$ cat src/rtl/shift_pkg.sv
// Shared constants and types for the shift-register feeder slice.
package shift_pkg;

    localparam logic DIR_RIGHT = 1'b0;
    localparam logic DIR_LEFT  = 1'b1;

    localparam int SHIFT_W = 4;

    typedef enum logic {
        ST_IDLE,
        ST_SHIFT
    } feeder_state_t;

endpackage

$ cat src/rtl/feeder_bit_counter.sv
// Bit-position counter for the feeder: clear wins over increment, saturates at WIDTH-1.
// Latency: count and is_last update on the edge after clr/inc; is_last is combinational from the count flop.
module feeder_bit_counter #(
    parameter int WIDTH = 4
) (
    input  logic clk,
    input  logic rst,
    input  logic clr,
    input  logic inc,
    output logic is_last
);

    localparam int CW = (WIDTH > 1) ? $clog2(WIDTH) : 1;

    logic [CW-1:0] cnt_q;
    logic [CW-1:0] cnt_d;

    assign is_last = (cnt_q == CW'(WIDTH - 1));

    always_comb begin
        cnt_d = cnt_q;
        if (clr) begin
            cnt_d = '0;
        end else if (inc && !is_last) begin
            cnt_d = cnt_q + 1'b1;
        end
    end

    always_ff @(posedge clk or posedge rst) begin
        if (rst) begin
            cnt_q <= '0;
        end else begin
            cnt_q <= cnt_d;
        end
    end

endmodule

$ cat src/rtl/shift_word_feeder.sv
// Serialises a parallel word into a bidirectional shift register; optional word_parity under SHIFT_FEEDER_PARITY_EN.
// Latency: first bit one cycle after accept, WIDTH bit cycles, done on the last; back-to-back accepts have no gap.
// Backpressure: load_ready only in IDLE or the last bit cycle; upstream holds its word while load_ready is low.
module shift_word_feeder
    import shift_pkg::*;
#(
    parameter int   WIDTH    = SHIFT_W,
    parameter logic IDLE_BIT = 1'b0
) (
    input  logic             clk,
    input  logic             rst,
    input  logic             load_valid,
    output logic             load_ready,
    input  logic [WIDTH-1:0] load_data,
    input  logic             load_dir,
    output logic             ser_dir,
    output logic             ser_msb,
    output logic             ser_lsb,
    output logic             busy,
    output logic             done
`ifdef SHIFT_FEEDER_PARITY_EN
    ,
    output logic             word_parity
`endif
);

    feeder_state_t    state_q, state_d;
    logic [WIDTH-1:0] shreg_q, shreg_d;
    logic             dir_q, dir_d;
    logic             cnt_clr, cnt_inc, cnt_last;
    logic             last, accept;

    feeder_bit_counter #(
        .WIDTH (WIDTH)
    ) u_cnt (
        .clk     (clk),
        .rst     (rst),
        .clr     (cnt_clr),
        .inc     (cnt_inc),
        .is_last (cnt_last)
    );

    assign last       = (state_q == ST_SHIFT) && cnt_last;
    assign load_ready = (state_q == ST_IDLE) || last;
    assign accept     = load_valid && load_ready;

    assign busy    = (state_q == ST_SHIFT);
    assign done    = last;
    assign ser_dir = dir_q;

    // The unused serial input sees IDLE_BIT so the downstream register never samples stale data.
    assign ser_msb = (busy && dir_q == DIR_RIGHT) ? shreg_q[0]       : IDLE_BIT;
    assign ser_lsb = (busy && dir_q == DIR_LEFT)  ? shreg_q[WIDTH-1] : IDLE_BIT;

    always_comb begin
        state_d = state_q;
        shreg_d = shreg_q;
        dir_d   = dir_q;
        cnt_clr = 1'b0;
        cnt_inc = 1'b0;
        if (accept) begin
            state_d = ST_SHIFT;
            shreg_d = load_data;
            dir_d   = load_dir;
            cnt_clr = 1'b1;
        end else if (state_q == ST_SHIFT) begin
            shreg_d = (dir_q == DIR_RIGHT) ? (shreg_q >> 1) : (shreg_q << 1);
            if (last) begin
                state_d = ST_IDLE;
                cnt_clr = 1'b1;
            end else begin
                cnt_inc = 1'b1;
            end
        end
    end

    always_ff @(posedge clk or posedge rst) begin
        if (rst) begin
            state_q <= ST_IDLE;
            shreg_q <= '0;
            dir_q   <= DIR_RIGHT;
        end else begin
            state_q <= state_d;
            shreg_q <= shreg_d;
            dir_q   <= dir_d;
        end
    end

`ifdef SHIFT_FEEDER_PARITY_EN
    logic parity_q, parity_d;

    assign word_parity = parity_q;

    always_comb begin
        parity_d = parity_q;
        if (accept) begin
            parity_d = ^load_data;
        end
    end

    always_ff @(posedge clk or posedge rst) begin
        if (rst) begin
            parity_q <= 1'b0;
        end else begin
            parity_q <= parity_d;
        end
    end
`endif

endmodule

$ cat config.mk
export PLATFORM = ihp-sg13g2
export DESIGN_NAME = shift_word_feeder
export DESIGN_NICKNAME = d
export VERILOG_FILES = /design/src/rtl/shift_pkg.sv /design/src/rtl/feeder_bit_counter.sv /design/src/rtl/shift_word_feeder.sv
export SDC_FILE = /design/constraint.sdc
export NUM_CORES = 1
export LEC_CHECK = 0
export ABC_AREA = 1
export BUFFER_PORTS_ARGS = -buffer_cell sg13g2_buf_1
export CORE_AREA = 18 18 81 84
export CTS_CLUSTER_SIZE = 5
export DETAILED_ROUTE_END_ITERATION = 6
export DIE_AREA = 0 0 99 102
export GPL_TIMING_DRIVEN = 0
export HOLD_SLACK_MARGIN = 0.15
export PLACE_DENSITY = 0.49
export SLEW_MARGIN = 20
export SYNTH_ARGS = -nofsm -noshare
export SYNTH_HDL_FRONTEND = slang
export SYNTH_HIERARCHICAL = 1
export SYNTH_SLANG_ARGS = --single-unit
$ cat constraint.sdc
create_clock -name clk -period 1 [get_ports clk]
set_clock_uncertainty 0.05 [all_clocks]
set_input_delay 0.05 -clock clk [delete_from_list [all_inputs] [get_ports clk]]
set_output_delay 0.05 -clock clk [all_outputs]
set_load 0.02 [all_outputs]
After elaboration in Yosys (flattened, before gate mapping)
Index checks and enable logic that the tools add are counted.
- $add $sub $neg: 1
- $mul: 0
- divide/modulo/power cells: 0
- order comparisons: 0
- eq/ne operators: 1
- shift-type cells: 0
- mux-type cells: 14
- bitwise gates (word level): 2
- reductions and logical operators: 9
- operators by type and width (cell ; count):
    two-way mux 4 bit ; 3
    two-way mux 1 bit ; 9
    logical AND 1 bit ; 5
    two-way mux 2 bit ; 2
    nonzero test 2 bit ; 2
    adder 2 x 1 -> 2 bit (second input constant) ; 1
    == test 2 bit (second input constant) ; 1
    inverter 1 bit ; 2
    logical NOT 1 bit ; 1
    logical OR 1 bit ; 1
- flip-flop bits (word level): 8
- bits in latches: 0
- bits in writable memories: 0
- bits in read-only memories: 0
- input port bits: 8
- word-level logic and storage cells: 31
- memories kept: 0

Logic depth before layout (Yosys ltp)
Gate-level depths: netlist (run 1).
- depth in word-level cells: 8
- depth in mapped cells: 9
- depth with buffers taken out: 9

By module
Netlist (run 1), hierarchy kept.
- modules (own cells, without submodules) (module ; instances ; cells each ; area each (µm²) ; seq. area each (µm²)):
    shift_word_feeder ; 1 ; 53 ; 658.6 ; 293.9
    feeder_bit_counter ; 1 ; 15 ; 205.0 ; 98.0

Least setup slack after synthesis (run 1)
OpenSTA, ideal clock, no wires.
- path type: reg-to-reg
- start point: register state_q, in the netlist busy
- end point: register u_cnt.cnt_q[0]
- library setup time: 0.118 ns
- data arrival time: 0.718 ns
- path slack: 0.114 ns
- stages on the path, launching flop included: 7
- buffers on the path: 0
- clock period less this slack: 0.886 ns
- cells stage by stage: dfrbpq_1 -> nand2_2 -> inv_1 -> nor2_1 -> inv_1 -> nand2_2 -> nor2_2
- cells in the longest elaborated chain, start to end: 6
- elaborated cells on any way between the ends: 13
- those cells by class: mux: 7; bitwise: 1; reduce/logical: 5
- RTL lines (item ; line ; source):
    start: declaration ; shift_word_feeder.sv:27 ; feeder_state_t state_q, state_d;
    start signal: assignment ; shift_word_feeder.sv:83 ; state_q <= state_d;
    logical AND 1 bit / inverter 1 bit (equally long branches) ; shift_word_feeder.sv:43, shift_word_feeder.sv:44 ;
    logical OR 1 bit (*) ; shift_word_feeder.sv:44 ; assign load_ready = (state_q == ST_IDLE) || last;
    via load_ready ; shift_word_feeder.sv:13 ; output logic load_ready,
    logical AND 1 bit (*) ; shift_word_feeder.sv:45 ; assign accept = load_valid && load_ready;
    two-way mux 1 bit (*) ; shift_word_feeder.sv:61 ; if (accept) begin
    via cnt_inc ; shift_word_feeder.sv:30 ; logic cnt_clr, cnt_inc, cnt_last;
    logical AND 1 bit (*) ; feeder_bit_counter.sv:24 ; end else if (inc && !is_last) begin
    nonzero test 2 bit (no source line) (*) ; n/a ;
    end signal: assignment ; feeder_bit_counter.sv:33 ; cnt_q <= cnt_d;
    end: declaration ; feeder_bit_counter.sv:15 ; logic [CW-1:0] cnt_q;
Mark *: on every way through the listed nets, which the timed path passes. The rest lies on a longest branch.
A chain may end at the register's enable or synchronous reset.

Worst setup path after layout (run 1)
- start point: register u_cnt.cnt_q[0]
- end point: register u_cnt.cnt_q[0]
- cells in the longest elaborated chain, start to end: 7
- elaborated cells on any way between the ends: 16
- those cells by class: add/sub: 1; eq/ne: 1; mux: 8; reduce/logical: 6
- RTL lines (item ; line ; source):
    == test 2 bit (*) ; feeder_bit_counter.sv:18 ; assign is_last = (cnt_q == CW'(WIDTH - 1));
    via cnt_last ; shift_word_feeder.sv:30 ;
    logical AND 1 bit (*) ; shift_word_feeder.sv:43 ; assign last = (state_q == ST_SHIFT) && cnt_last;
    two-way mux 1 bit / logical OR 1 bit (equally long branches) ; shift_word_feeder.sv:68, shift_word_feeder.sv:44 ;
    two-way mux 1 bit / logical AND 1 bit (equally long branches) ; shift_word_feeder.sv:66, shift_word_feeder.sv:45 ;
    two-way mux 1 bit (*) ; shift_word_feeder.sv:61 ;
    via cnt_inc ; shift_word_feeder.sv:30 ;
    logical AND 1 bit (*) ; feeder_bit_counter.sv:24 ;
    nonzero test 2 bit (no source line) (*) ; n/a ;
Mark *: on every way through the listed nets, which the timed path passes. The rest lies on a longest branch. The select of a mux whose other input is x is not followed.

==> results of run 1 <==
==> timing repair <==
action,CTS,global route
hold endpoints to repair,8,0
hold buffers,7,0
setup buffers,0,0
gates resized for setup,0,0
==> layout make-up <==
class,count,area [sq um]
fillers,293,2910
clock buffers,3,27.2
multi-input cells,42,363
inverters,18,109
flip-flops and latches,8,392
repair buffers,20,209
==> how the worst max path moves through the flow <==
stage                               from        endpoint  slack [ns]
after floorplan                     busy  u_cnt/cnt_q[0]        0.11
after global placement    u_cnt/cnt_q[0]  u_cnt/cnt_q[0]        0.11
after detailed placement  u_cnt/cnt_q[0]  u_cnt/cnt_q[0]        0.09
after CTS                 u_cnt/cnt_q[1]  u_cnt/cnt_q[0]        0.07
after global routing      u_cnt/cnt_q[0]  u_cnt/cnt_q[0]       0.007
final                     u_cnt/cnt_q[0]  u_cnt/cnt_q[0]        0.09
==> per-layer routing <==
layer	global-route usage	part of all wire	up-vias
Metal3	0.0308	0.39	0
Metal5	0	0	-
Metal2	0.0616	0.61	179
Metal4	0	0	0
Metal1	-	-	253
==> logic make-up (layout without fill, tap and decap cells) <==
group | Yosys count | count (layout) | share of synthesized area
compound gates | 5 | 5 | 0.0525
flops | 8 | 8 | 0.454
simple gates | 37 | 37 | 0.368
buf+inv | 18 | 41 | 0.126
==> Yosys cell counts <==
master	n	area share
nor2_1	2	0.017
dfrbpq_1	8	0.45
a21oi_1	3	0.032
nor2_2	3	0.038
nor3_1	1	0.011
inv_4	1	0.013
nand2_1	18	0.15
nand2b_1	1	0.011
nand2_2	5	0.063
inv_1	14	0.088
o21ai_1	2	0.021
nand3_1	6	0.063
inv_2	3	0.025
and3_1	1	0.015
==> flip-flops by register name, indices dropped and copies added, names as in the netlist <==
| signal | flops |
|---|---|
| shreg_q | 4 |
| u_cnt/cnt_q | 2 |
| busy | 1 |
| ser_dir | 1 |
==> worst max-delay path: cells and delay by family, from the launching register on <==
kind                   cells  cell delay, ns
buffers and inverters      4            0.26
DFF                        1            0.21
and+or+nand+nor            5            0.28
==> metrics by stage <==
step / std cells / power (mW) / area, sq um / utilization
2_1_floorplan: 68 / 1.07 / 864 / -
3_3_place_gp: 81 / 1.21 / 958 / 0.239
3_5_place_dp: 81 / 1.21 / 958 / 0.239
4_1_cts: 91 / 1.36 / 1100 / 0.274
5_1_grt: 91 / 1.44 / 1100 / 0.274
6_report: 91 / 1.34 / 1100 / 0.274
==> power breakdown <==
group,internal [mW],switching (mW)
clock network,0.0594,0.0694
registers,0.623,0.0772
logic,0.190,0.322
total,0.873,0.469
==> run_results.csv, run 1 <==
group,metric,value,unit
die,ios,14,
power_and_ir_drop,ir_drop,5570,uV
global_route,grt_overflow,0,
synthesis,synthDistinctLibCells,14,
routing,route.detailed.wl_per_inst,16.9,um
hold_path,hold_path_end,"shreg_q[3]",
synthesis,seq_area_frac_synth,0.454,
setup_path,critPathSlowestCell,"dfrbpq_1",
setup_path,timing.rr.start,"u_cnt/cnt_q[0]",
sta,final_max_slew_viol_count,0,
die,die_h,102,um
clock_network,clock_sinks,8,
final_layout,layout_common_cells,"nand2_1 (18), inv_1 (14), buf_1 (13), dfrbpq_1 (8), dlygate4sd3_1 (7)",
clock_network,max-clock-path-buffers,2,
setup_path,crit_path_start_kind,"flip-flop",
die,coreArea,0.00401,sq mm
power_and_ir_drop,p_per_area,1220,mW/mm^2
setup_path,critical_path_class,"reg2reg",
placed_design,io_buffers,13,
die,die_w,99,um
sta,setup_violations,0,
run,max_cap_viol_count,0,
setup_path,crit_required,0.99,ns
placed_design,gp_congestion,0.451,
die,fp-row-count,17,
setup_path,critPathMaxStageDelay,0.21,ns
global_route,grt_use_total,0.0223,
routing,dr_total_vias,432,
final_layout,mostFrequentLayoutCell,"nand2_1",
setup_path,end_kind,"flip-flop",
final_layout,layout.nets,101,
sta,hold_viol,0,
setup_path,r2r_slack,0.09,ns
synthesis,ys_ff_latch,8,
routing,drt-metal2-wl,946,um
routing,viasPerCell,4.75,
setup_path,worstPathCellList,"nand2_1 -> inv_1 -> inv_4 -> nand2_2 -> inv_1 -> nor2_1 -> inv_1 -> nand2_2 -> nor2_2",
sta,max_freq,1.10,GHz
synthesis,syn_area_per_cell,12.7,sq um
clock_network,clk_pin_slew,0.05,ns
synthesis,yosysWarnings,4,
routing,drt_iter0_markers,10,
setup_path,cp.arrival,0.90,ns
sta,drv_fanout,0,
sta,holdWs,0.251,ns
sta,fin_tns_setup,0,ns
synthesis,syn_inst,68,
global_route,grt_pass1_vias,446,
hold_path,hold_path.class,"reg2reg",
routing,wl_metal4,0,um
sta,rsz0062_at_grt,"no",
die,start_util,0.215,
hold_path,worstHoldStart,"shreg_q[3]",
placed_design,post-place-ws,0.0891,ns
power_and_ir_drop,leakagePower,184,nW
routing,first_pass_iters,3,
outcome,status,"finished clean",
setup_path,r2r_cells,9,
setup_path,cp_common_cell,"inv_1",
routing,drt_wl_total,1540,um
routing,ant_nets,0,
die,taps,0,
global_route,grt_max_degree,8,
clock_network,root_buffer,"buf_2",
hold_path,hold_depth,2,
final_layout,drive_gt1_frac,0.165,
sta,period_share,0.908,
clock_network,htree_levels,1,
final_layout,area_delta_synth_final,27.3,%
global_route,grt_pass1_wl,2420,um
synthesis,syn_area,864,sq um
die,floorplan.die_area,0.0101,sq mm
placed_design,dpl.hpwl,1240,um
clock_network,tritoncts,"built",
synthesis,syn-num-nets,76,
final_layout,diodes,0,
sta,finalWorstSetupSlack,0.0923,ns
setup_path,critPathMaxFanout,6,
sta,tightest_slew,0.186,ns
sta,fin_crit,0.908,ns
clock_network,cts_buffers,3,
global_route,antenna_found_initial,0,
routing,drcViolationCount,0,
setup_path,regToRegEndpoint,"u_cnt/cnt_q[0]",
routing,wl_metal3,595,um
sta,max-slew-margin-rel,0.926,
clock_network,clk_latency,0.15,ns
(Power assumes the default switching activity.)
==> run 2: changes to the inputs <==
--- a/config.mk
+++ b/config.mk
@@ -5,7 +5,6 @@
 export SDC_FILE = /design/constraint.sdc
 export NUM_CORES = 1
 export LEC_CHECK = 0
-export ABC_AREA = 1
 export BUFFER_PORTS_ARGS = -buffer_cell sg13g2_buf_1
 export CORE_AREA = 18 18 81 84
 export CTS_CLUSTER_SIZE = 5
@@ -13,7 +12,7 @@
 export DIE_AREA = 0 0 99 102
 export GPL_TIMING_DRIVEN = 0
 export HOLD_SLACK_MARGIN = 0.15
-export PLACE_DENSITY = 0.49
+export PLACE_DENSITY = 0.5
 export SLEW_MARGIN = 20
 export SYNTH_ARGS = -nofsm -noshare
 export SYNTH_HDL_FRONTEND = slang
==> run 2 against run 1 <==
- via count down 5.8%
- hold slack got worse by 0.085 ns
- combinational power is 17% higher
- critical path depth is 4 lower
==> run_results.csv, run 2 <==
group,metric,value,unit
global_route,grt_max_degree,9,
placed_design,post-place-ws,0.0222,ns
clock_network,clk_latency,0.15,ns
synthesis,synth_largest_area_cell,"dfrbpq_1",
final_layout,top_regs,"shreg_q x4, u_cnt/cnt_q x2",
setup_path,worstPathCellList,"and2_2 -> nand2b_2 -> inv_1 -> or2_1 -> and3_1",
sta,final_max_slew_viol_count,0,
routing,drt_wl_total,1660,um
global_route,grt.busiest_layer,"Metal2",
setup_path,crit_path_start_kind,"flip-flop",
final_layout,drive_gt1_frac,0.117,
die,ios,14,
final_layout,largest_register,"shreg_q",
routing,route.detailed.wl_per_inst,21.6,um
final_layout,area_delta_synth_final,27.7,%
final_layout,layout.nets,87,
routing,ant_nets,0,
hold_path,hold_path.class,"in2reg",
setup_path,critPathMaxStageDelay,0.21,ns
clock_network,max-clock-path-buffers,2,
synthesis,syn-num-nets,60,
setup_path,critPathSlowestCell,"dfrbpq_1",
final_layout,final.fill_count,287,
clock_network,root_buffer,"buf_2",
global_route,globalRoutemetal3Util,0.0476,
final_layout,mostFrequentLayoutCell,"buf_1",
routing,wl_metal3,792,um
placed_design,io_buffers,13,
clock_network,cts_buffers,3,
global_route,metal2_usage,0.0489,
synthesis,yosysMostFrequentCell,"dfrbpq_1",
synthesis,ys_ff_latch,8,
global_route,use_metal4,0,
synthesis,seq_area_frac_synth,0.444,
final_layout,multi_input_area,415,sq um
synthesis,syn_area_per_cell,17.0,sq um
clock_network,clock_sinks,8,
sta,tightest_slew,0.181,ns
placed_design,dpl.hpwl,1330,um
clock_network,htree_levels,1,
routing,viasPerCell,5.29,
power_and_ir_drop,p_per_area,1290,mW/mm^2
die,floorplan.die_area,0.0101,sq mm
clock_network,tritoncts,"built",
power_and_ir_drop,leakagePower,184,nW
routing,drt_iter0_markers,12,
die,start_util,0.220,
synthesis,synth_area_leaders,"dfrbpq_1 (44%), nand3b_1 (7.2%), a21oi_1 (6.2%), mux2_1 (6.2%), o21ai_1 (6.2%)",
die,die_w,99,um
sta,rsz0062_at_grt,"no",
synthesis,syn_inst,52,
die,taps,0,
clock_network,post_cts.repair.setup_buffers,0,
clock_network,clk_pin_slew,0.05,ns
placed_design,gp_congestion,0.474,
routing,wl_metal4,0,um
routing,drt-metal2-wl,867,um
synthesis,yosysWarnings,4,
setup_path,cp.arrival,0.88,ns
routing,first_pass_iters,4,
setup_path,end_kind,"flip-flop",
power_and_ir_drop,power,1.45,mW
sta,max_freq,1.12,GHz
routing,dr_total_vias,407,
outcome,status,"finished clean",
final_layout,final-seq-area,392,sq um
die,coreArea,0.00401,sq mm
sta,period_share,0.891,
final_layout,layout_common_cells,"buf_1 (15), dfrbpq_1 (8)",
setup_path,path_buf_inv,1,
run,max_cap_viol_count,0,
die,die_h,102,um
routing,drcViolationCount,0,
global_route,grt_overflow,0,
global_route,antenna_found_initial,0,
sta,max-slew-margin-rel,0.928,
synthesis,yosysTopAreaCellShare,0.444,
sta,setup_violations,0,
sta,fin_crit,0.891,ns
synthesis,synthDistinctLibCells,17,
sta,fin_tns_setup,0,ns
final_layout,largest_reg_flops,4,
synthesis,syn_area,884,sq um
sta,drv_fanout,0,
power_and_ir_drop,ir_drop,11300,uV
die,fp-row-count,17,
synthesis,synth-main-ff-cell,"dfrbpq_1",
setup_path,crit_family,"simple AND/OR/NAND/NOR gates",
global_route,grt_use_total,0.0242,
setup_path,critPathMaxFanout,7,
setup_path,crit_required,0.99,ns
global_route,grt_pass1_vias,463,
setup_path,critical_path_class,"reg2reg",
final_layout,diodes,0,
global_route,grt_pass1_wl,2660,um
synthesis,yosys-top-cells-count,"dfrbpq_1 (8), a21oi_1 (6), inv_1 (6), o21ai_1 (6), nand3b_1 (5)",
sta,hold_viol,0,
sta,finalWorstSetupSlack,0.109,ns
==> run 2: cell count changes after synthesis, moves of 2 or more <==
cell | previous run | this run
nand2_2 | 5 | 0
and2_1 | 0 | 2
a21oi_1 | 3 | 6
inv_1 | 14 | 6
nand3b_1 | 0 | 5
mux2_1 | 0 | 3
o21ai_1 | 2 | 6
mux2_2 | 0 | 2
inv_2 | 3 | 0
nand3_1 | 6 | 0
nor2_2 | 3 | 0
nand2_1 | 18 | 2
nand2b_1 | 1 | 4
==> run 2: layout make-up <==
class,instances,area share
buffer,1,0.0402
clock buffer,3,0.0241
inverter,6,0.0289
multi-input combinational,37,0.368
sequential,8,0.347
timing repair buffer,22,0.191
==> run 2: what timing repair did <==
action,4_1_cts,5_1_grt
hold buffers,6,0
hold endpoints to repair,7,0
resized for setup,0,2
setup endpoints to repair,0,2
==> run 2: logic make-up (layout without fill, tap and decap cells) <==
group                  count (synthesis)  in the layout  synth area share
AOI/OAI and AO/OA                     13             13             0.138
DFF                                    8              8             0.444
muxes                                  5              5             0.107
and+or+nand+nor                       19             19             0.224
buffers and inverters                  7             32            0.0883
==> run 2: per-layer routing <==
| metal | vias to the layer above | part of all wire |
|---|---|---|
| Metal5 | - | 0 |
| Metal4 | 0 | 0 |
| Metal3 | 0 | 0.48 |
| Metal2 | 173 | 0.52 |
| Metal1 | 234 | - |
==> run 2: through the flow <==
step           hold slack (ns)  instance area [sq um]  std cells  utilization
3_3_place_gp             0.194                    978         65        0.244
2_1_floorplan            0.131                    884         52            -
4_1_cts                  0.163                   1120         77        0.281
3_5_place_dp             0.194                   1000         68        0.249
6_report                 0.165                   1130         77        0.281
5_1_grt                  0.164                   1130         77        0.281
==> run 2: worst paths after layout <==
check / from / end / slack, ns / cells past startpoint
min in group asynchronous: rst / u_cnt/cnt_q[0] / 0.44 / 3
min reg2reg: u_cnt/cnt_q[1] / u_cnt/cnt_q[1] / 0.26 / 2
max reg2reg: u_cnt/cnt_q[0] / u_cnt/cnt_q[0] / 0.11 / 5
min: load_valid / busy / 0.17 / 3
max: u_cnt/cnt_q[0] / u_cnt/cnt_q[0] / 0.11 / 5
max in group asynchronous: rst / busy / 0.31 / 3
==> run 2: worst reg2reg max path: stages, from the launching register on <==
cell      delay (ns)
dfrbpq_1        0.21
and2_2          0.13
nand2b_2        0.14
inv_1           0.07
or2_1           0.08
and3_1          0.11
==> run 2: report_power, final <==
part / total, mW / switching [mW] / internal, mW
clock: 0.127 / 0.0678 / 0.0593
combinational: 0.598 / 0.316 / 0.282
sequential: 0.726 / 0.0736 / 0.653
total: 1.45 / 0.457 / 0.994
